The PDK used here is ASAP7 with modified .lib files: the timing, capacitance and power values were changed, while the .lef, .gds and wire RC files are unchanged. All results below are for the modified .lib, and differ from what the original PDK gives.

File: config.mk
export PLATFORM = asap7
export DESIGN_NAME = f_pool_collect_flat
export DESIGN_NICKNAME = d
export VERILOG_FILES = /design/src/rtl/f_pool_collect_if.sv /design/src/rtl/f_pool_collect.sv /design/src/flat_wrapper.sv
export SDC_FILE = /design/constraint.sdc
export NUM_CORES = 1
export LEC_CHECK = 0
export BUFFER_PORTS_ARGS = -buffer_cell BUFx3_ASAP7_75t_R
export CORE_MARGIN = 2
export CORE_UTILIZATION = 55
export CORNER = WC
export CTS_CLUSTER_DIAMETER = 5
export DETAILED_ROUTE_END_ITERATION = 7
export HOLD_SLACK_MARGIN = 12.0
export PLACE_DENSITY = 0.8
export SYNTH_ARGS = -nofsm -noshare
export SYNTH_HDL_FRONTEND = slang
export SYNTH_SLANG_ARGS = --single-unit
export WC_NLDM_LIB_FILES = /design/modified/asap7sc7p5t_AO_RVT_SS_nldm_211120.lib /design/modified/asap7sc7p5t_INVBUF_RVT_SS_nldm_220122.lib /design/modified/asap7sc7p5t_OA_RVT_SS_nldm_211120.lib /design/modified/asap7sc7p5t_SIMPLE_RVT_SS_nldm_211120.lib /design/modified/asap7sc7p5t_SEQ_RVT_SS_nldm_220123.lib
File: constraint.sdc
# times in ps, capacitances in fF
create_clock -name clk -period 1480 [get_ports clk]
set_input_delay 148 -clock clk [delete_from_list [all_inputs] [get_ports clk]]
set_output_delay 148 -clock clk [all_outputs]
set_load 1 [all_outputs]
File: src/rtl/f_pool_collect_if.sv
// Result stream from the pool collector to the memory-writer stage.
//   out_valid : head entry present
//   out_ready : consumer takes the head this cycle
//   out_data  : head entry
interface f_pool_collect_if #(
  parameter int DATA_W = 32
);
  logic              out_valid;
  logic              out_ready;
  logic [DATA_W-1:0] out_data;

  modport master (output out_valid, output out_data, input  out_ready);
  modport slave  (input  out_valid, input  out_data, output out_ready);
endinterface

File: src/rtl/f_pool_collect.sv
// Pool collector: follows the max-accumulator's stride/delay phase, captures
// each completed window maximum (plus the final window at end of stream),
// optionally applies float ReLU, and queues results in a small FIFO that
// drains over a valid/ready stream.
//   clk, rst_n       : clock, async active-low reset
//   run              : start pulse (reload phase, clear window/status state)
//   running          : accumulator is consuming data
//   strideMinusOne   : window length - 1
//   delay0           : initial phase delay
//   reluEnable       : negative captures become +0.0
//   in0              : accumulator running max
//   out_if           : result stream (master side)
//   windowsOut       : results popped since last run (wraps)
//   overflow         : sticky, a capture was dropped on a full FIFO
module f_pool_collect #(
  parameter int DATA_W  = 32,
  parameter int DELAY_W = 7,
  parameter int DEPTH   = 4
)(
  input  logic               clk,
  input  logic               rst_n,
  input  logic               run,
  input  logic               running,
  input  logic [DELAY_W-1:0] strideMinusOne,
  input  logic [DELAY_W-1:0] delay0,
  input  logic               reluEnable,
  input  logic [DATA_W-1:0]  in0,
  f_pool_collect_if.master   out_if,
  output logic [15:0]        windowsOut,
  output logic               overflow
);
  localparam int AW = $clog2(DEPTH);

  logic [DELAY_W-1:0]           delay_q, delay_d;
  logic                         primed_q, primed_d;
  logic                         running_q, running_d;
  logic [AW:0]                  wptr_q, wptr_d, rptr_q, rptr_d;
  logic [DEPTH-1:0][DATA_W-1:0] mem_q, mem_d;
  logic [15:0]                  win_q, win_d;
  logic                         ovf_q, ovf_d;

  logic              boundary, cap_eos, capture, empty, full, push, pop;
  logic [DATA_W-1:0] cap_val;

  always_comb begin
    boundary = (delay_q == '0);
    // run suppresses both capture paths; on a boundary in0 still holds
    // the previous window's max
    cap_eos  = !run && running_q && !running && primed_q;
    capture  = (!run && boundary && running && primed_q) || cap_eos;
    // sign bit set covers -0.0 as well
    cap_val  = (reluEnable && in0[DATA_W-1]) ? '0 : in0;

    empty = (wptr_q == rptr_q);
    full  = (wptr_q[AW] != rptr_q[AW]) && (wptr_q[AW-1:0] == rptr_q[AW-1:0]);
    pop   = !empty && out_if.out_ready;
    // a full FIFO still accepts when the head leaves in the same cycle
    push  = capture && (!full || pop);

    if (run)                 delay_d = delay0;
    else if (delay_q != '0)  delay_d = delay_q - 1'b1;
    else                     delay_d = strideMinusOne;

    if (run || cap_eos)             primed_d = 1'b0;
    else if (boundary && running)   primed_d = 1'b1;
    else                            primed_d = primed_q;

    running_d = running;

    mem_d = mem_q;
    if (push) mem_d[wptr_q[AW-1:0]] = cap_val;
    wptr_d = wptr_q + {{AW{1'b0}}, push};
    rptr_d = rptr_q + {{AW{1'b0}}, pop};

    // run takes priority over a same-cycle pop for the window count
    if (run)      win_d = '0;
    else if (pop) win_d = win_q + 16'd1;
    else          win_d = win_q;

    if (run)                          ovf_d = 1'b0;
    else if (capture && full && !pop) ovf_d = 1'b1;
    else                              ovf_d = ovf_q;
  end

  always_ff @(posedge clk or negedge rst_n) begin
    if (!rst_n) begin
      delay_q   <= '0;
      primed_q  <= 1'b0;
      running_q <= 1'b0;
      wptr_q    <= '0;
      rptr_q    <= '0;
      mem_q     <= '0;
      win_q     <= '0;
      ovf_q     <= 1'b0;
    end else begin
      delay_q   <= delay_d;
      primed_q  <= primed_d;
      running_q <= running_d;
      wptr_q    <= wptr_d;
      rptr_q    <= rptr_d;
      mem_q     <= mem_d;
      win_q     <= win_d;
      ovf_q     <= ovf_d;
    end
  end

  assign out_if.out_valid = !empty;
  assign out_if.out_data  = mem_q[rptr_q[AW-1:0]];
  assign windowsOut       = win_q;
  assign overflow         = ovf_q;
endmodule

File: src/flat_wrapper.sv
// flat-port wrapper written by rule: the top's interface ports become plain ports
module f_pool_collect_flat 
#(
  parameter int DATA_W  = 32,
  parameter int DELAY_W = 7,
  parameter int DEPTH   = 4
)
  (clk, rst_n, run, running, strideMinusOne, delay0, reluEnable, in0, windowsOut, overflow, out_if_out_valid, out_if_out_data, out_if_out_ready);
  f_pool_collect_if #(.DATA_W(DATA_W)) out_if_i ();
  input  logic clk;
  input  logic rst_n;
  input  logic run;
  input  logic running;
  input  logic [DELAY_W-1:0] strideMinusOne;
  input  logic [DELAY_W-1:0] delay0;
  input  logic reluEnable;
  input  logic [DATA_W-1:0] in0;
  output logic [15:0] windowsOut;
  output logic overflow;
  output wire logic [$bits(out_if_i.out_valid)-1:0] out_if_out_valid;
  output wire logic [$bits(out_if_i.out_data)-1:0] out_if_out_data;
  input wire logic [$bits(out_if_i.out_ready)-1:0] out_if_out_ready;
  assign out_if_out_valid = out_if_i.out_valid;
  assign out_if_out_data = out_if_i.out_data;
  assign out_if_i.out_ready = out_if_out_ready;
  f_pool_collect #(.DATA_W(DATA_W), .DELAY_W(DELAY_W), .DEPTH(DEPTH)) u_core (.clk(clk), .rst_n(rst_n), .run(run), .running(running), .strideMinusOne(strideMinusOne), .delay0(delay0), .reluEnable(reluEnable), .in0(in0), .out_if(out_if_i), .windowsOut(windowsOut), .overflow(overflow));
endmodule
File: asap7_excerpts/config.mk
# Excerpt of asap7/config.mk
# The design's config.mk overrides what is set with ?=.
export DONT_USE_CELLS          = *x1p*_ASAP7* *xp*_ASAP7*
export DONT_USE_CELLS          += SDF* ICG*
export MIN_ROUTING_LAYER       ?= M2
export MIN_CLK_ROUTING_LAYER   ?= M4
export MAX_ROUTING_LAYER       ?= M7
File: asap7_excerpts/tech.lef
# Excerpt of asap7/lef/asap7_tech_1x_201209.lef
LAYER M1
  TYPE ROUTING ;
  DIRECTION VERTICAL ;
  PITCH 0.036 ;
  WIDTH 0.018 ;
END M1
LAYER M2
  TYPE ROUTING ;
  DIRECTION HORIZONTAL ;
  WIDTH 0.018 ;
  PITCH 0.045 0.036 ;
END M2
LAYER M3
  TYPE ROUTING ;
  DIRECTION VERTICAL ;
  PITCH 0.036 ;
  WIDTH 0.018 ;
END M3
LAYER M4
  TYPE ROUTING ;
  DIRECTION HORIZONTAL ;
  PITCH 0.048 ;
  WIDTH 0.024 ;
END M4
LAYER M5
  TYPE ROUTING ;
  DIRECTION VERTICAL ;
  PITCH 0.048 ;
  WIDTH 0.024 ;
END M5
LAYER M6
  TYPE ROUTING ;
  DIRECTION HORIZONTAL ;
  PITCH 0.064 ;
  WIDTH 0.032 ;
END M6
LAYER M7
  TYPE ROUTING ;
  DIRECTION VERTICAL ;
  PITCH 0.064 ;
  WIDTH 0.032 ;
  TYPE ROUTING ;
  DIRECTION VERTICAL ;
END M7
# Excerpt of asap7/lef/asap7sc7p5t_28_R_1x_220121a.lef
SITE asap7sc7p5t
  CLASS CORE ;
  SIZE 0.054 BY 0.270 ;
END asap7sc7p5t
File: asap7_excerpts/setRC.tcl
# Excerpt of asap7/setRC.tcl
# kohm/um and fF/um, for estimates until the routed wires are extracted.
set_layer_rc -layer M2 -resistance 4.62311E-02 -capacitance 1.84542E-01
set_layer_rc -layer M3 -resistance 3.63251E-02 -capacitance 1.53955E-01
set_layer_rc -layer M4 -resistance 2.03083E-02 -capacitance 1.89434E-01
set_layer_rc -layer M5 -resistance 1.93005E-02 -capacitance 1.71593E-01
set_layer_rc -layer M6 -resistance 1.18619E-02 -capacitance 1.76146E-01
set_layer_rc -layer M7 -resistance 1.25311E-02 -capacitance 1.47030E-01
set_wire_rc -signal -resistance 3.23151E-02 -capacitance 1.73323E-01
set_wire_rc -clock -resistance 5.13971E-02 -capacitance 1.44549E-01
File: asap7_excerpts/modified/cells.lib
/* modified .lib (not the original values) */
/* Excerpt of the modified library that the flow read. Cells: for some kinds of gate, the type with
   the most instances after synthesis of run 1. It also covers part of the worst setup path after
   layout of run 1. Some of that path's arcs have their delay table, with only the index points near
   the path's slews and loads. Where several tables fit an arc's edges, the slowest sets its delay;
   tables that set no delay on this path are left out. The other tables are samples, cut to their
   first index points. All files have the units and conditions of the first. Other cells, attributes
   and tables are omitted. */
/* /design/modified/asap7sc7p5t_AO_RVT_SS_nldm_211120.lib (modified) */
library (asap7sc7p5t_AO_RVT_SS_nldm_211120) {
  delay_model : table_lookup;
  capacitive_load_unit (1,ff);
  leakage_power_unit : "1pW";
  time_unit : "1ps";
  voltage_unit : "1V";
  nom_voltage : 0.63;
  lu_table_template (delay_template_7x7_x1) {
    variable_1 : input_net_transition;
    variable_2 : total_output_net_capacitance;
  }
  cell (AO21x1_ASAP7_75t_R) {
    area : 0.08748;
    leakage_power () {
      value : 1930.64;
    }
    pin (Y) {
      direction : output;
      function : "(A1 * A2) + (B)";
      timing () {
        related_pin : "A2";
        timing_sense : positive_unate;
        timing_type : combinational;
        cell_fall (delay_template_7x7_x1) {
          index_1 ("20, 40, 80");
          index_2 ("0.72, 1.44, 2.88");
          values ( \
            "46.763, 53.3051, 64.6107", \
            "54.9866, 61.4421, 72.7771", \
            "66.2051, 73.1813, 84.9683" \
          );
        }
      }
      timing () {
        related_pin : "B";
        timing_sense : positive_unate;
        timing_type : combinational;
        when : "(!A1 * A2)";
        cell_fall (delay_template_7x7_x1) {
          index_1 ("20, 40, 80");
          index_2 ("0.72, 1.44");
          values ( \
            "49.908, 56.5333", \
            "56.6386, 63.2673", \
            "66.3523, 73.4615" \
          );
        }
      }
    }
    pin (A1) {
      direction : input;
      capacitance : 0.612262;
    }
    pin (A2) {
      direction : input;
      capacitance : 0.62862;
    }
    pin (B) {
      direction : input;
      capacitance : 0.629678;
    }
  }
}
/* /design/modified/asap7sc7p5t_INVBUF_RVT_SS_nldm_220122.lib (modified) */
library (asap7sc7p5t_INVBUF_RVT_SS_nldm_211120) {
  lu_table_template (delay_template_7x7_x1) {
    variable_1 : input_net_transition;
    variable_2 : total_output_net_capacitance;
  }
  cell (BUFx10_ASAP7_75t_R) {
    area : 0.20412;
    pin (Y) {
      direction : output;
      function : "A";
      timing () {
        related_pin : "A";
        timing_sense : positive_unate;
        timing_type : combinational;
        cell_rise (delay_template_7x7_x1) {
          index_1 ("40, 80");
          index_2 ("46.08, 92.16");
          values ( \
            "116.44, 167.602", \
            "136.796, 187.901" \
          );
        }
      }
    }
    pin (A) {
      direction : input;
      capacitance : 1.15727;
    }
  }
  cell (BUFx2_ASAP7_75t_R) {
    area : 0.0729;
    leakage_power () {
      value : 2017.91;
    }
    pin (Y) {
      direction : output;
      function : "A";
    }
    pin (A) {
      direction : input;
      capacitance : 0.521695;
    }
  }
  cell (BUFx3_ASAP7_75t_R) {
    area : 0.08748;
    pin (Y) {
      direction : output;
      function : "A";
      timing () {
        related_pin : "A";
        timing_sense : positive_unate;
        timing_type : combinational;
        cell_fall (delay_template_7x7_x1) {
          index_1 ("10, 20, 40");
          index_2 ("1.44, 2.88");
          values ( \
            "44.4058, 50.0951", \
            "50.5452, 56.2402", \
            "62.2259, 67.8775" \
          );
        }
      }
    }
    pin (A) {
      direction : input;
      capacitance : 0.605338;
    }
  }
  cell (BUFx5_ASAP7_75t_R) {
    area : 0.11664;
    pin (Y) {
      direction : output;
      function : "A";
      timing () {
        related_pin : "A";
        timing_sense : positive_unate;
        timing_type : combinational;
        cell_rise (delay_template_7x7_x1) {
          index_1 ("160, 320");
          index_2 ("23.04, 46.08");
          values ( \
            "167.739, 218.084", \
            "209.133, 259.592" \
          );
        }
      }
    }
    pin (A) {
      direction : input;
      capacitance : 0.605139;
    }
  }
  cell (INVx1_ASAP7_75t_R) {
    area : 0.04374;
    leakage_power () {
      value : 763.731;
    }
    pin (Y) {
      direction : output;
      function : "!A";
      timing () {
        related_pin : "A";
        timing_sense : negative_unate;
        timing_type : combinational;
        cell_rise (delay_template_7x7_x1) {
          index_1 ("5, 10");
          index_2 ("0.72, 1.44, 2.88");
          values ( \
            "11.5258, 16.963, 27.6993", \
            "13.5784, 19.0531, 29.8017" \
          );
        }
      }
    }
    pin (A) {
      direction : input;
      capacitance : 0.648218;
    }
  }
}
/* /design/modified/asap7sc7p5t_OA_RVT_SS_nldm_211120.lib (modified) */
library (asap7sc7p5t_OA_RVT_SS_nldm_211120) {
  lu_table_template (delay_template_7x7_x1) {
    variable_1 : input_net_transition;
    variable_2 : total_output_net_capacitance;
  }
  power_lut_template (power_template_7x7_x1) {
    variable_1 : input_transition_time;
    variable_2 : total_output_net_capacitance;
  }
  cell (OAI21x1_ASAP7_75t_R) {
    area : 0.11664;
    leakage_power () {
      value : 4353;
    }
    pin (Y) {
      direction : output;
      function : "(!A1 * !A2) + (!B)";
      timing () {
        related_pin : "A1";
        timing_sense : negative_unate;
        timing_type : combinational;
        cell_rise (delay_template_7x7_x1) {
          index_1 ("5, 10, 20");
          index_2 ("0.72, 1.44");
          values ( \
            "16.4722, 21.5692", \
            "18.01, 23.0828", \
            "21.3078, 26.3934" \
          );
        }
      }
      internal_power () {
        related_pin : "B";
        when : "(!A1 * A2)";
        rise_power (power_template_7x7_x1) {
          index_1 ("5, 10");
          index_2 ("0.72, 1.44, 2.88");
          values ( \
            "0.197838, 0.200313, 0.202485", \
            "0.194321, 0.196791, 0.200293" \
          );
        }
      }
    }
    pin (A1) {
      direction : input;
      capacitance : 1.16191;
    }
    pin (A2) {
      direction : input;
      capacitance : 0.988035;
    }
    pin (B) {
      direction : input;
      capacitance : 1.31934;
    }
  }
}
/* /design/modified/asap7sc7p5t_SIMPLE_RVT_SS_nldm_211120.lib (modified) */
library (asap7sc7p5t_SIMPLE_RVT_SS_nldm_211120) {
  lu_table_template (delay_template_7x7_x1) {
    variable_1 : input_net_transition;
    variable_2 : total_output_net_capacitance;
  }
  power_lut_template (power_template_7x7_x1) {
    variable_1 : input_transition_time;
    variable_2 : total_output_net_capacitance;
  }
  cell (AND3x1_ASAP7_75t_R) {
    area : 0.08748;
    leakage_power () {
      value : 2156.15;
    }
    pin (Y) {
      direction : output;
      function : "(A * B * C)";
      timing () {
        related_pin : "A";
        timing_sense : positive_unate;
        timing_type : combinational;
        cell_rise (delay_template_7x7_x1) {
          index_1 ("5, 10");
          index_2 ("0.72, 1.44, 2.88");
          values ( \
            "29.774, 35.1903, 44.5868", \
            "30.8978, 36.2822, 45.7056" \
          );
        }
      }
    }
    pin (A) {
      direction : input;
      capacitance : 0.576101;
    }
    pin (B) {
      direction : input;
      capacitance : 0.53669;
    }
    pin (C) {
      direction : input;
      capacitance : 0.53586;
    }
  }
  cell (NAND2x1_ASAP7_75t_R) {
    area : 0.08748;
    leakage_power () {
      value : 2274.38;
    }
    pin (Y) {
      direction : output;
      function : "(!A) + (!B)";
      timing () {
        related_pin : "A";
        timing_sense : negative_unate;
        timing_type : combinational;
        cell_rise (delay_template_7x7_x1) {
          index_1 ("5, 10, 20");
          index_2 ("0.72, 1.44, 2.88");
          values ( \
            "15.0962, 19.883, 29.2549", \
            "16.7544, 21.5823, 30.9931", \
            "20.3222, 25.1208, 34.5319" \
          );
        }
      }
    }
    pin (A) {
      direction : input;
      capacitance : 0.850907;
    }
    pin (B) {
      direction : input;
      capacitance : 0.850488;
    }
  }
  cell (NOR2x1_ASAP7_75t_R) {
    area : 0.08748;
    leakage_power () {
      value : 2312.83;
    }
    pin (Y) {
      direction : output;
      function : "(!A * !B)";
      timing () {
        related_pin : "B";
        timing_sense : negative_unate;
        timing_type : combinational;
        cell_fall (delay_template_7x7_x1) {
          index_1 ("80, 160, 320");
          index_2 ("0.72, 1.44, 2.88");
          values ( \
            "34.8674, 44.0259, 57.9685", \
            "48.0484, 60.5408, 80.1885", \
            "67.1817, 84.1314, 111.287" \
          );
        }
      }
    }
    pin (A) {
      direction : input;
      capacitance : 0.855587;
    }
    pin (B) {
      direction : input;
      capacitance : 0.869645;
    }
  }
  cell (OR4x1_ASAP7_75t_R) {
    area : 0.10206;
    leakage_power () {
      value : 1260.2;
    }
    pin (Y) {
      direction : output;
      function : "(A) + (B) + (C) + (D)";
      timing () {
        related_pin : "A";
        timing_sense : positive_unate;
        timing_type : combinational;
        cell_rise (delay_template_7x7_x1) {
          index_1 ("5, 10, 20");
          index_2 ("0.72, 1.44");
          values ( \
            "31.8998, 39.9749", \
            "35.0008, 43.0774", \
            "40.8517, 48.9451" \
          );
        }
      }
      internal_power () {
        related_pin : "D";
        rise_power (power_template_7x7_x1) {
          index_1 ("5, 10, 20");
          index_2 ("0.72, 1.44");
          values ( \
            "0.0540863, 0.0559647", \
            "0.0528722, 0.0547078", \
            "0.05056, 0.0518287" \
          );
        }
      }
    }
    pin (A) {
      direction : input;
      capacitance : 0.531828;
    }
    pin (B) {
      direction : input;
      capacitance : 0.489485;
    }
    pin (C) {
      direction : input;
      capacitance : 0.485619;
    }
    pin (D) {
      direction : input;
      capacitance : 0.503948;
    }
  }
  cell (TIEHIx1_ASAP7_75t_R) {
    area : 0.04374;
    leakage_power () {
      value : 1.73792;
    }
    pin (H) {
      direction : output;
      function : "1";
    }
  }
  cell (XNOR2x2_ASAP7_75t_R) {
    area : 0.16038;
    leakage_power () {
      value : 4427.95;
    }
    pin (Y) {
      direction : output;
      function : "(A * B) + (!A * !B)";
      timing () {
        related_pin : "A";
        timing_sense : positive_unate;
        timing_type : combinational;
        when : "B";
        cell_rise (delay_template_7x7_x1) {
          index_1 ("5, 10");
          index_2 ("1.44, 2.88, 5.76");
          values ( \
            "32.8704, 38.9367, 49.4181", \
            "34.2346, 40.303, 50.7854" \
          );
        }
      }
    }
    pin (A) {
      direction : input;
      capacitance : 1.24502;
    }
    pin (B) {
      direction : input;
      capacitance : 1.18513;
    }
  }
}
/* /design/modified/asap7sc7p5t_SEQ_RVT_SS_nldm_220123.lib (modified) */
library (asap7sc7p5t_SEQ_RVT_SS_nldm_220123) {
  lu_table_template (delay_template_7x7) {
    variable_1 : input_net_transition;
    variable_2 : total_output_net_capacitance;
  }
  power_lut_template (passive_power_template_7x1) {
    variable_1 : input_transition_time;
  }
  cell (DFFASRHQNx1_ASAP7_75t_R) {
    area : 0.37908;
    leakage_power () {
      value : 4284.7;
    }
    pin (QN) {
      direction : output;
      function : "IQN";
      timing () {
        related_pin : "CLK";
        timing_sense : non_unate;
        timing_type : rising_edge;
        cell_rise (delay_template_7x7) {
          index_1 ("20, 40, 80, 160");
          index_2 ("1.44, 2.88");
          values ( \
            "94.4722, 108.761", \
            "101.809, 116.095", \
            "113.363, 127.652", \
            "129.713, 143.987" \
          );
        }
      }
    }
    pin (CLK) {
      direction : input;
      capacitance : 0.447001;
      internal_power () {
        when : "(!D * !RESETN * !SETN * !QN)";
        rise_power (passive_power_template_7x1) {
          index_1 ("5, 10");
          values ( \
            "0.144342, 0.143273" \
          );
        }
      }
    }
    pin (D) {
      direction : input;
      capacitance : 0.543645;
    }
    pin (RESETN) {
      direction : input;
      capacitance : 0.725146;
    }
    pin (SETN) {
      direction : input;
      capacitance : 1.0572;
    }
    ff (IQN,IQNN) {
      clear : "!SETN";
      clocked_on : "CLK";
      next_state : "!D";
      preset : "!RESETN";
    }
  }
}
The following results are with the modified .lib, not the original.
The excerpt's cells in the synthesized netlist of run 1
{"cell_type": "DFFASRHQNx1", "count": 160, "total_area_um2": 60.653}
{"cell_type": "OAI21x1", "count": 138, "total_area_um2": 16.096}
{"cell_type": "OR4x1", "count": 138, "total_area_um2": 14.084}
{"cell_type": "INVx1", "count": 90, "total_area_um2": 3.937}
{"cell_type": "AO21x1", "count": 70, "total_area_um2": 6.124}
{"cell_type": "BUFx2", "count": 68, "total_area_um2": 4.957}
{"cell_type": "NAND2x1", "count": 66, "total_area_um2": 5.774}
{"cell_type": "NOR2x1", "count": 36, "total_area_um2": 3.149}
{"cell_type": "BUFx3", "count": 17, "total_area_um2": 1.487}
{"cell_type": "XNOR2x2", "count": 10, "total_area_um2": 1.604}
{"cell_type": "AND3x1", "count": 7, "total_area_um2": 0.612}
{"cell_type": "TIEHIx1", "count": 1, "total_area_um2": 0.044}
{"cell_type": "types not in the excerpt (19)", "count": 111, "total_area_um2": 13.472}
{"cell_type": "all cells", "count": 912, "total_area_um2": 131.993}

Worst setup path after layout of run 1, arc by arc
Loads are pin plus wire capacitance. Wire resistance can move a delay away from a plain table lookup.
{"block": "layout_launch", "path_kind": "flip-flop to output port", "launch_clock_arrival_ps": 229.7}
{"cell_type": "DFFASRHQNx1", "arc": "CLK -> QN", "edge_in_out": "rise -> rise", "wire_delay_in_ps": 0.0, "in_slew_ps": 44.5, "fanout": 2, "load_cap_fF": 2.64, "cell_delay_ps": 114.9, "t_out_ps": 344.6}
{"cell_type": "BUFx10", "arc": "A -> Y", "edge_in_out": "rise -> rise", "wire_delay_in_ps": 0.2, "in_slew_ps": 62.9, "fanout": 85, "load_cap_fF": 74.27, "cell_delay_ps": 143.8, "t_out_ps": 488.6}
{"cell_type": "BUFx5", "arc": "A -> Y", "edge_in_out": "rise -> rise", "wire_delay_in_ps": 39.0, "in_slew_ps": 244.7, "fanout": 47, "load_cap_fF": 40.32, "cell_delay_ps": 218.7, "t_out_ps": 746.3}
{"cell_type": "NOR2x1", "arc": "B -> Y", "edge_in_out": "rise -> fall", "wire_delay_in_ps": 14.5, "in_slew_ps": 234.0, "fanout": 1, "load_cap_fF": 1.02, "cell_delay_ps": 62.9, "t_out_ps": 823.7}
{"cell_type": "AO21x1", "arc": "B -> Y", "edge_in_out": "fall -> fall", "wire_delay_in_ps": 0.1, "in_slew_ps": 67.0, "fanout": 1, "load_cap_fF": 0.71, "cell_delay_ps": 63.1, "t_out_ps": 886.9}
{"cell_type": "AO21x1", "arc": "A2 -> Y", "edge_in_out": "fall -> fall", "wire_delay_in_ps": 0.1, "in_slew_ps": 28.2, "fanout": 1, "load_cap_fF": 0.85, "cell_delay_ps": 51.3, "t_out_ps": 938.2}
{"cell_type": "BUFx3", "arc": "A -> Y", "edge_in_out": "fall -> fall", "wire_delay_in_ps": 0.1, "in_slew_ps": 28.8, "fanout": 1, "load_cap_fF": 1.17, "cell_delay_ps": 54.6, "t_out_ps": 992.9}
{"block": "layout_path_end", "t_arrival_ps": 993.1, "required_time_ps": 1332.0, "setup_slack_ps": 338.9}

The following results are with the modified .lib, not the original.
==> summary.log, run 1 <==
qor: timing.period_minus_slack 1141 ps
qor: global_routing.first_global_vias 8826
qor: clock_network.number_of_post_cts_setup_repair_buffers 0
qor: global_routing.pin_count_of_the_biggest_net_entering_global_routing 93
qor: worst_setup_path.critPathMaxFanout 85
qor: placed_design.detailedPlacementHpwl 1.86 mm
qor: timing.clock-skew-final 16.2 ps
qor: clock_network.number_of_buffers_created_by_cts 17
qor: floorplan.pin_count 102
qor: timing.finalSetupViolCount 0
qor: timing.clock.fmax 0.876 GHz
qor: clock_network.clkLatencyLatePin 231 ps
qor: status.outcome complete, no violations
qor: final_layout.post_route_cells_drive_above_1_share 0.225
qor: run.cap_violations 0
qor: worst_hold_path.worst_hold_path.endpoint u_core.mem_q[31]
qor: clock_network.h-tree-depth 4
qor: clock_network.clkSlewWorstSetupHoldPaths 45 ps
qor: clock_network.cts_num_sinks 160
qor: floorplan.rows 56
qor: floorplan.die-width 19.5 µm
qor: detailed_routing.drtPass1Iterations 4
qor: detailed_routing.wire_per_inst 2.23 µm
qor: yosys.cell_type_with_the_largest_total_area_after_synthesis DFFASRHQNx1
qor: timing.rsz0062_at_grt false
qor: final_layout.final_cell_area_excluding_filler_cells 153 µm²
qor: yosys.syn-cell-area 132 µm²
qor: yosys.synth.top_cells.by_count DFFASRHQNx1 (160), OAI21x1 (138), OR4x1 (138), INVx1 (90), AO21x1 (70)
qor: final_layout.syn2layout_area_growth 16.0%
qor: worst_setup_path.timing.rr.start u_core.wptr_q[0]
qor: worst_hold_path.hold_depth 4
qor: clock_network.cts_tree built
qor: placed_design.buffer_ports.inserted 101
qor: power_and_ir_drop.p_leak 1.95 µW
qor: final_layout.finish.net_count 1198
qor: detailed_routing.drt_iter0_markers 340
qor: detailed_routing.drc_errors 0
qor: worst_setup_path.timing.reg2reg.worst_path_depth 6
qor: worst_setup_path.reg2reg_to u_core.mem_q[83]
qor: global_routing.global_route.overflow_total 0
qor: timing.fin_setup_tns 0 ps
qor: power_and_ir_drop.vdd_ir_drop_max 0.900 mV
qor: floorplan.full_die_area 380 µm²
qor: yosys.yosys_warnings 1
qor: worst_setup_path.r2r_slack 541 ps
qor: timing.worst-slew-pin-transition 281 ps
qor: worst_setup_path.worst-endpoint-required 1332 ps
qor: yosys.synthesized_instance_count 912
qor: yosys.dominantRegCellSynth DFFASRHQNx1
qor: floorplan.die_h 19.5 µm
qor: detailed_routing.avgViaCountPerCell 7.67
qor: global_routing.first_pass_grt_wire_length 4.55 mm
qor: yosys.synth_top_area_share 0.460
qor: timing.fin_hold_ws 22.3 ps
qor: yosys.ys_async_sr_fraction 1.00
qor: yosys.synth_most_common_cell DFFASRHQNx1
qor: clock_network.cts_buffer_depth 2
qor: detailed_routing.finalWirelength 2.83 mm
qor: floorplan.start_util 0.567
qor: clock_network.cts_root_buffer BUFx4
qor: yosys.synth.avg_cell_area 0.145 µm²
qor: worst_setup_path.cp.arrival 993 ps
qor: yosys.synth.area.top_cells DFFASRHQNx1 (46%), OAI21x1 (12%), OR4x1 (11%)
qor: worst_setup_path.timing.critical_path.from_type flop
qor: yosys.netlist_cell_types 31
qor: worst_setup_path.critical_path_class reg2out
qor: clock_network.postCtsHoldBufs 18
qor: placed_design.gp_congestion 0.541
qor: floorplan.core-area 233 µm²
qor: timing.slew-limit-headroom 0.123
qor: worst_setup_path.crit_path_end_kind output port
qor: final_layout.antenna_cell_count 0
qor: timing.hold_viol 0
qor: timing.layout_worst_path_cycle_share 0.771
qor: detailed_routing.final_antenna_net_count 0
qor: worst_hold_path.hold_path.startpoint in0[31]
qor: worst_hold_path.holdCritPathClass in2reg
qor: yosys.synth_seq_area_share 0.460
qor: power_and_ir_drop.powerDensity 1740 nW/µm²
qor: detailed_routing.num_vias 9743
qor: timing.drv_slew 0
qor: yosys.synth_seq_cells 160
qor: placed_design.post_dp_cell_area 146 µm²
qor: global_routing.track_usage 0.0890
qor: power_and_ir_drop.fin_total_pwr 267 µW
## per-layer routing
metal	vias to the layer above	global-route usage	routed length, µm
M3	733	0.180	1420
M1	3526	-	-
M7	-	0	0
M6	0	0	0
M2	5408	0.209	971
M5	0	0.0230	83
M4	76	0.0228	355
## report_power, final
group,internal [µW],switching (µW),total (µW),leakage [µW]
Sequential,62.5,7.57,70.5,0.460
Combinational,49.8,69.5,121,1.38
Clock,36.6,38.7,75.4,0.105
Total,149,116,267,1.95
## sequential cells by signal (all words and copies together), names as in the netlist
name	flops
u_core.mem_q	128
u_core.windowsOut	16
u_core.delay_q	7
u_core.rptr_q	3
u_core.wptr_q	3
u_core.overflow	1
u_core.primed_q	1
u_core.running_q	1
## worst max-delay path: stages (launching register included)
cell and delay [ps]:
DFFASRHQNx1 115, BUFx10 144, BUFx5 219, NOR2x1 63, AO21x1 63, AO21x1 51
BUFx3 55
## cell usage in the layout, fill, tap and decap left out, types with 3 or more instances in the layout
master,netlist,final
OR2x2,5,5
AOI21x1,4,4
OA211x2,41,41
NAND2x1,66,66
OR3x1,10,10
BUFx3,17,104
INVx1,90,89
NOR2x1,36,36
AO31x2,3,3
BUFx2,68,34
BUFx8,0,3
TIEHIx1,1,160
OA21x2,11,11
DFFASRHQNx1,160,160
AND4x1,5,5
OR5x1,4,4
INVx2,0,6
AND3x1,7,7
OR4x1,138,138
BUFx5,0,5
BUFx10,0,18
NOR3x1,8,8
AO21x1,70,70
OAI21x1,138,138
XOR2x2,4,4
AND2x2,3,3
OR4x2,3,3
XNOR2x2,10,10
## how the worst max path moves through the flow
stage | start | endpoint | slack, ps | depth (start not counted)
after global routing | u_core.rptr_q[1] | out_if_out_data[19] | 307 | 6
final | u_core.rptr_q[1] | out_if_out_data[15] | 339 | 6
after CTS | u_core.rptr_q[1] | out_if_out_data[15] | 363 | 6
after floorplan | u_core.windowsOut[0] | u_core.windowsOut[14] | 795 | 6
after global placement | out_if_out_ready | u_core.mem_q[82] | 544 | 7
after detailed placement | out_if_out_ready | u_core.mem_q[83] | 538 | 7
## cell type report
cell class,count,area (µm²)
Fill cell,1241,79.5
Sequential cell,160,60.7
Multi-Input combinational cell,572,60.4
Timing Repair Buffer,145,12.9
Tie cell,160,7.00
Clock buffer,24,4.46
Inverter,90,3.95
Tap cell,112,3.27
Clock inverter,8,0.539
## metrics by stage
step	util	worst slack (ps)	cells
final	0.658	339	1271
after global routing	0.658	307	1271
after CTS	0.657	363	1266
after detailed placement	0.629	538	1216
after global placement	0.629	544	1216
after floorplan	-	795	1071
## logic make-up after synthesis
group / share of synthesized area
AOI/OAI and AO/OA: 0.227
and+or+nand+nor: 0.214
other: 0.000331
buffers and inverters: 0.0827
DFF: 0.460
xor gates and xnor gates: 0.0170
Note: power is estimated with default switching activity, not from simulation.
==> run 2: changes to the inputs <==
==> constraint.sdc (replaced) <==
# times in ps, capacitances in fF
create_clock -name clk -period 1065 [get_ports clk]
set_input_delay 106.5 -clock clk [delete_from_list [all_inputs] [get_ports clk]]
set_output_delay 106.5 -clock clk [all_outputs]
set_load 1 [all_outputs]
The following results are with the modified .lib, not the original.
==> summary.log, run 2 (synthesized netlist as in run 1, its figures left out) <==
qor: clock_network.clkSlewWorstSetupHoldPaths 48 ps
qor: worst_setup_path.crit_path_end_kind output port
qor: worst_hold_path.holdCritPathClass in2reg
qor: timing.clock-skew-final 16.9 ps
qor: floorplan.die-width 19.5 µm
qor: power_and_ir_drop.powerDensity 2400 nW/µm²
qor: final_layout.finish.net_count 1244
qor: clock_network.cts_tree built
qor: final_layout.layout.area.seq 60.7 µm²
qor: final_layout.layout.core_utilization 0.676
qor: timing.slew-limit-headroom 0.0938
qor: timing.drv_slew 0
qor: floorplan.full_die_area 380 µm²
qor: final_layout.antenna_cell_count 0
qor: global_routing.global_route.overflow_total 0
qor: clock_network.h-tree-depth 4
qor: timing.fin_setup_tns 0 ps
qor: detailed_routing.drt_iter0_markers 238
qor: final_layout.largest_register u_core.mem_q
qor: detailed_routing.final_antenna_net_count 0
qor: clock_network.cts_num_sinks 160
qor: detailed_routing.avgViaCountPerCell 7.61
qor: placed_design.detailedPlacementHpwl 1.89 mm
qor: global_routing.track_usage 0.0928
qor: detailed_routing.wire_per_inst 2.24 µm
qor: worst_setup_path.critPathMaxFanout 40
qor: placed_design.place_worst_setup_slack 229 ps
qor: floorplan.pin_count 102
qor: detailed_routing.drtPass1Iterations 4
qor: final_layout.layout.cells.most_common_list DFFASRHQNx1 (160), TIEHIx1 (160), OAI21x1 (138), OR4x1 (138), BUFx3 (105)
qor: timing.hold_viol 0
qor: timing.finalSetupViolCount 0
qor: floorplan.core-area 233 µm²
qor: timing.rsz0062_at_grt false
qor: clock_network.clkLatencyLatePin 232 ps
qor: floorplan.die_h 19.5 µm
qor: final_layout.syn2layout_area_growth 19.2%
qor: power_and_ir_drop.vdd_ir_drop_max 1.60 mV
qor: status.outcome complete, no violations
qor: timing.final_critical_path_setup_slack 95.9 ps
qor: clock_network.cts_buffer_depth 2
qor: final_layout.largest_reg_flops 128
qor: timing.clock.fmax 1.03 GHz
qor: timing.fin_hold_ws 25.5 ps
qor: placed_design.placed_cells 1219
qor: global_routing.first_pass_grt_wire_length 4.74 mm
qor: clock_network.number_of_buffers_created_by_cts 17
qor: detailed_routing.drc_errors 0
qor: final_layout.stdcell_count 1317
qor: timing.worst-slew-pin-transition 290 ps
qor: timing.period_minus_slack 969 ps
qor: detailed_routing.num_vias 10000
qor: power_and_ir_drop.p_leak 2.02 µW
qor: final_layout.layout.filler_cells 1214
qor: worst_setup_path.worst-endpoint-required 959 ps
qor: worst_setup_path.timing.critical_path.from_type flop
qor: placed_design.gp_congestion 0.550
qor: placed_design.buffer_ports.inserted 101
qor: global_routing.first_global_vias 9065
qor: worst_setup_path.critical_path_class reg2out
qor: final_layout.multiInputGateArea 60.4 µm²
qor: floorplan.rows 56
qor: global_routing.pin_count_of_the_biggest_net_entering_global_routing 132
qor: clock_network.cts_root_buffer BUFx4
qor: worst_setup_path.cp.arrival 863 ps
qor: run.cap_violations 0
qor: detailed_routing.finalWirelength 2.95 mm
qor: timing.layout_worst_path_cycle_share 0.910
qor: final_layout.post_route_cells_drive_above_1_share 0.255
qor: floorplan.start_util 0.567
run 2: what timing repair did:
action	4_1_cts	5_1_grt
hold buffers	62	2
setup buffers	0	0
setup endpoints to repair	9	0
endpoints found under the hold margin	220	7
run 2: cell type report:
| cell class | instances | share of cell area |
|---|---|---|
| clock inverter | 11 | 0.00537 |
| multi-input combinational | 572 | 0.384 |
| inverter | 90 | 0.0251 |
| clock buffer | 21 | 0.0263 |
| tap | 112 | 0.0208 |
| tie | 160 | 0.0445 |
| sequential | 160 | 0.386 |
| timing repair buffer | 191 | 0.109 |
run 2: path summary, 6_finish.rpt:
path | start | to | slack [ps] | depth (start not counted)
min | in0[9] | u_core.mem_q[9] | 25 | 5
max reg2reg | u_core.delay_q[0] | u_core.mem_q[46] | 242 | 6
min reg2reg | u_core.mem_q[111] | u_core.mem_q[111] | 90 | 1
min in group asynchronous | rst_n | u_core.mem_q[59] | 53 | 4
max | u_core.rptr_q[1] | out_if_out_data[18] | 96 | 6
max in group asynchronous | rst_n | u_core.mem_q[6] | 880 | 4
run 2: per-stage QoR:
stage                     power [µW]  instance area [µm²]
final                            378                  157
after global routing             394                  157
after CTS                        374                  156
after detailed placement         266                  147
after global placement           265                  147
after floorplan                  222                  139
run 2: layer usage:
metal	GRT usage	wire length, µm	up-vias
M2	0.219	1000	5509
M4	0.0247	369	83
M7	0	0	-
M3	0.187	1500	809
M5	0.0233	86	0
M1	-	-	3618
M6	0	0	0
run 2: critical path: stages (launching register included):
cell         delay, ps
DFFASRHQNx1        122
BUFx10             100
BUFx24             102
BUFx16f             96
OA211x2             73
AO21x1              55
BUFx3               57
run 2: power by group:
group	internal, µW	leakage, µW	switching (µW)
sequential	86.8	0.460	11.3
combinational	74.1	1.46	97.9
clock	49.5	0.105	56.1
==> run 3: changes to the inputs <==
--- a/config.mk
+++ b/config.mk
@@ -6,7 +6,7 @@
 export NUM_CORES = 1
 export LEC_CHECK = 0
 export BUFFER_PORTS_ARGS = -buffer_cell BUFx3_ASAP7_75t_R
-export CORE_MARGIN = 2
+export CORE_MARGIN = 1.5
 export CORE_UTILIZATION = 55
 export CORNER = WC
 export CTS_CLUSTER_DIAMETER = 5
The following results are with the modified .lib, not the original.
==> summary.log, run 3 (synthesized netlist as in run 1, its figures left out) <==
qor: final_layout.layout.filler_cells 1252
qor: worst_setup_path.cp-startpoint u_core.rptr_q[0]
qor: final_layout.layout.core_utilization 0.672
qor: timing.fin_setup_tns 0 ps
qor: timing.hold_viol 0
qor: global_routing.first_global_vias 8779
qor: status.outcome complete, no violations
qor: final_layout.antenna_cell_count 0
qor: detailed_routing.drtPass1Iterations 4
qor: placed_design.post_dp_cell_area 146 µm²
qor: final_layout.largest_reg_flops 128
qor: floorplan.pin_count 102
qor: timing.slew-limit-headroom 0.0813
qor: worst_setup_path.crit_buf_inv 3
qor: worst_setup_path.timing.critical_path.from_type flop
qor: clock_network.cts_num_sinks 160
qor: worst_setup_path.crit_path_end out_if_out_data[14]
qor: timing.layout_worst_path_cycle_share 0.943
qor: timing.finalSetupViolCount 0
qor: placed_design.gp_congestion 0.532
qor: final_layout.post_route_cells_drive_above_1_share 0.254
qor: final_layout.final_cell_area_excluding_filler_cells 157 µm²
qor: final_layout.syn2layout_area_growth 18.9%
qor: clock_network.clkLatencyLatePin 231 ps
qor: global_routing.first_pass_grt_wire_length 4.54 mm
qor: clock_network.cts_tree built
qor: worst_setup_path.crit_path_end_kind output port
qor: worst_hold_path.holdCritPathClass in2reg
qor: placed_design.buffer_ports.inserted 101
qor: floorplan.full_die_area 342 µm²
qor: placed_design.detailedPlacementHpwl 1.80 mm
qor: clock_network.clkSlewWorstSetupHoldPaths 43 ps
qor: floorplan.die-width 18.5 µm
qor: timing.rsz0062_at_grt false
qor: worst_setup_path.r2r_slack 216 ps
qor: final_layout.layout.cells.most_common_list DFFASRHQNx1 (160), TIEHIx1 (160), OAI21x1 (138), OR4x1 (138), BUFx3 (106)
qor: power_and_ir_drop.powerDensity 2340 nW/µm²
qor: timing.clock.fmax 0.996 GHz
qor: detailed_routing.avgViaCountPerCell 7.57
qor: detailed_routing.finalWirelength 2.83 mm
qor: timing.drv_slew 0
qor: final_layout.largest_register u_core.mem_q
qor: worst_hold_path.hold_path.startpoint strideMinusOne[3]
qor: floorplan.core-area 234 µm²
qor: worst_setup_path.cp.depth 5
qor: global_routing.pin_count_of_the_biggest_net_entering_global_routing 118
qor: power_and_ir_drop.vdd_ir_drop_max 1.16 mV
qor: detailed_routing.drt_iter0_markers 200
qor: clock_network.h-tree-depth 4
qor: floorplan.rows 56
qor: run.cap_violations 0
qor: floorplan.die_h 18.5 µm
qor: worst_setup_path.worst-endpoint-required 959 ps
qor: detailed_routing.drc_errors 0
qor: clock_network.cts_buffer_depth 2
qor: power_and_ir_drop.p_leak 2.01 µW
qor: timing.period_minus_slack 1004 ps
qor: worst_setup_path.critical_path_class reg2out
qor: clock_network.cts_root_buffer BUFx4
qor: worst_setup_path.cpPeakStageDelay 152 ps
qor: global_routing.global_route.overflow_total 0
qor: detailed_routing.num_vias 9968
qor: worst_setup_path.timing.reg2reg.worst_path_depth 5
qor: detailed_routing.final_antenna_net_count 0
qor: worst_setup_path.timing.critical_path.cells BUFx5, INVx2, OA211x2, AO21x1, BUFx3
qor: detailed_routing.wire_per_inst 2.15 µm
qor: worst_setup_path.cp.arrival 898 ps
qor: timing.worst-slew-pin-transition 294 ps
qor: worst_setup_path.timing.rr.start u_core.rptr_q[1]
qor: clock_network.number_of_post_cts_setup_repair_buffers 0
qor: clock_network.postCtsHoldBufs 63
qor: timing.clock-skew-final 16.2 ps
qor: worst_setup_path.timing.critical_path.slowest_stage_cell BUFx5
qor: floorplan.start_util 0.565
qor: worst_setup_path.reg2reg_to u_core.mem_q[119]
qor: worst_setup_path.cp_top_family buffers and inverters
qor: final_layout.finish.net_count 1246
qor: timing.fin_hold_ws 24.8 ps
qor: global_routing.track_usage 0.0998
qor: worst_setup_path.critPathMaxFanout 37
qor: clock_network.number_of_buffers_created_by_cts 17
==> run 3: cell types whose count changed in the layout (fill, tap and decap cells not counted), sizes merged <==
cell and delta:
INV -5, BUF +4
==> run 3: how the worst min path moves through the flow <==
stage,end,cells after the start
after floorplan,u_core.delay_q[0],0
after detailed placement,u_core.mem_q[12],1
after global placement,u_core.mem_q[15],1
after CTS,u_core.delay_q[3],4
final,u_core.delay_q[3],4
after global routing,u_core.delay_q[5],4
==> run 3: final cells by class <==
| class | instances | area, µm² | area share |
|---|---|---|---|
| clock buffers | 23 | 4.21 | 0.0269 |
| clock inverters | 6 | 0.408 | 0.00260 |
| inverters | 90 | 3.95 | 0.0252 |
| multi-input cells | 572 | 60.4 | 0.385 |
| flip-flops and latches | 160 | 60.7 | 0.387 |
| well taps | 112 | 3.27 | 0.0208 |
| tie cells | 160 | 7.00 | 0.0446 |
| repair buffers | 193 | 17.0 | 0.109 |
==> run 3: stage by stage <==
stage               cells  worst slack [ps]  power, µW
floorplan            1071               380        222
global placement     1219               255        266
detailed placement   1219               249        266
CTS                  1311              64.6        367
global route         1316              32.2        383
finish               1316              60.8        367
==> run 3: power by group <==
group	switching (µW)	leakage, µW	internal, µW
registers	11.9	0.460	86.7
clock network	50.8	0.0967	48.3
logic	96.2	1.45	70.9
==> run 3: tightest hold or removal path: stages <==
cell and delay, ps:
BUFx3 32, OA31x2 43, OR3x1 37, OA21x2 32
==> run 3: layer usage <==
metal,vias to the layer above,routed length (µm),global-route usage
M2,5492,991,0.244
M3,778,1420,0.199
M7,-,0,0
M4,79,350,0.0251
M1,3619,-,-
M6,0,0,0
M5,0,67,0.0203
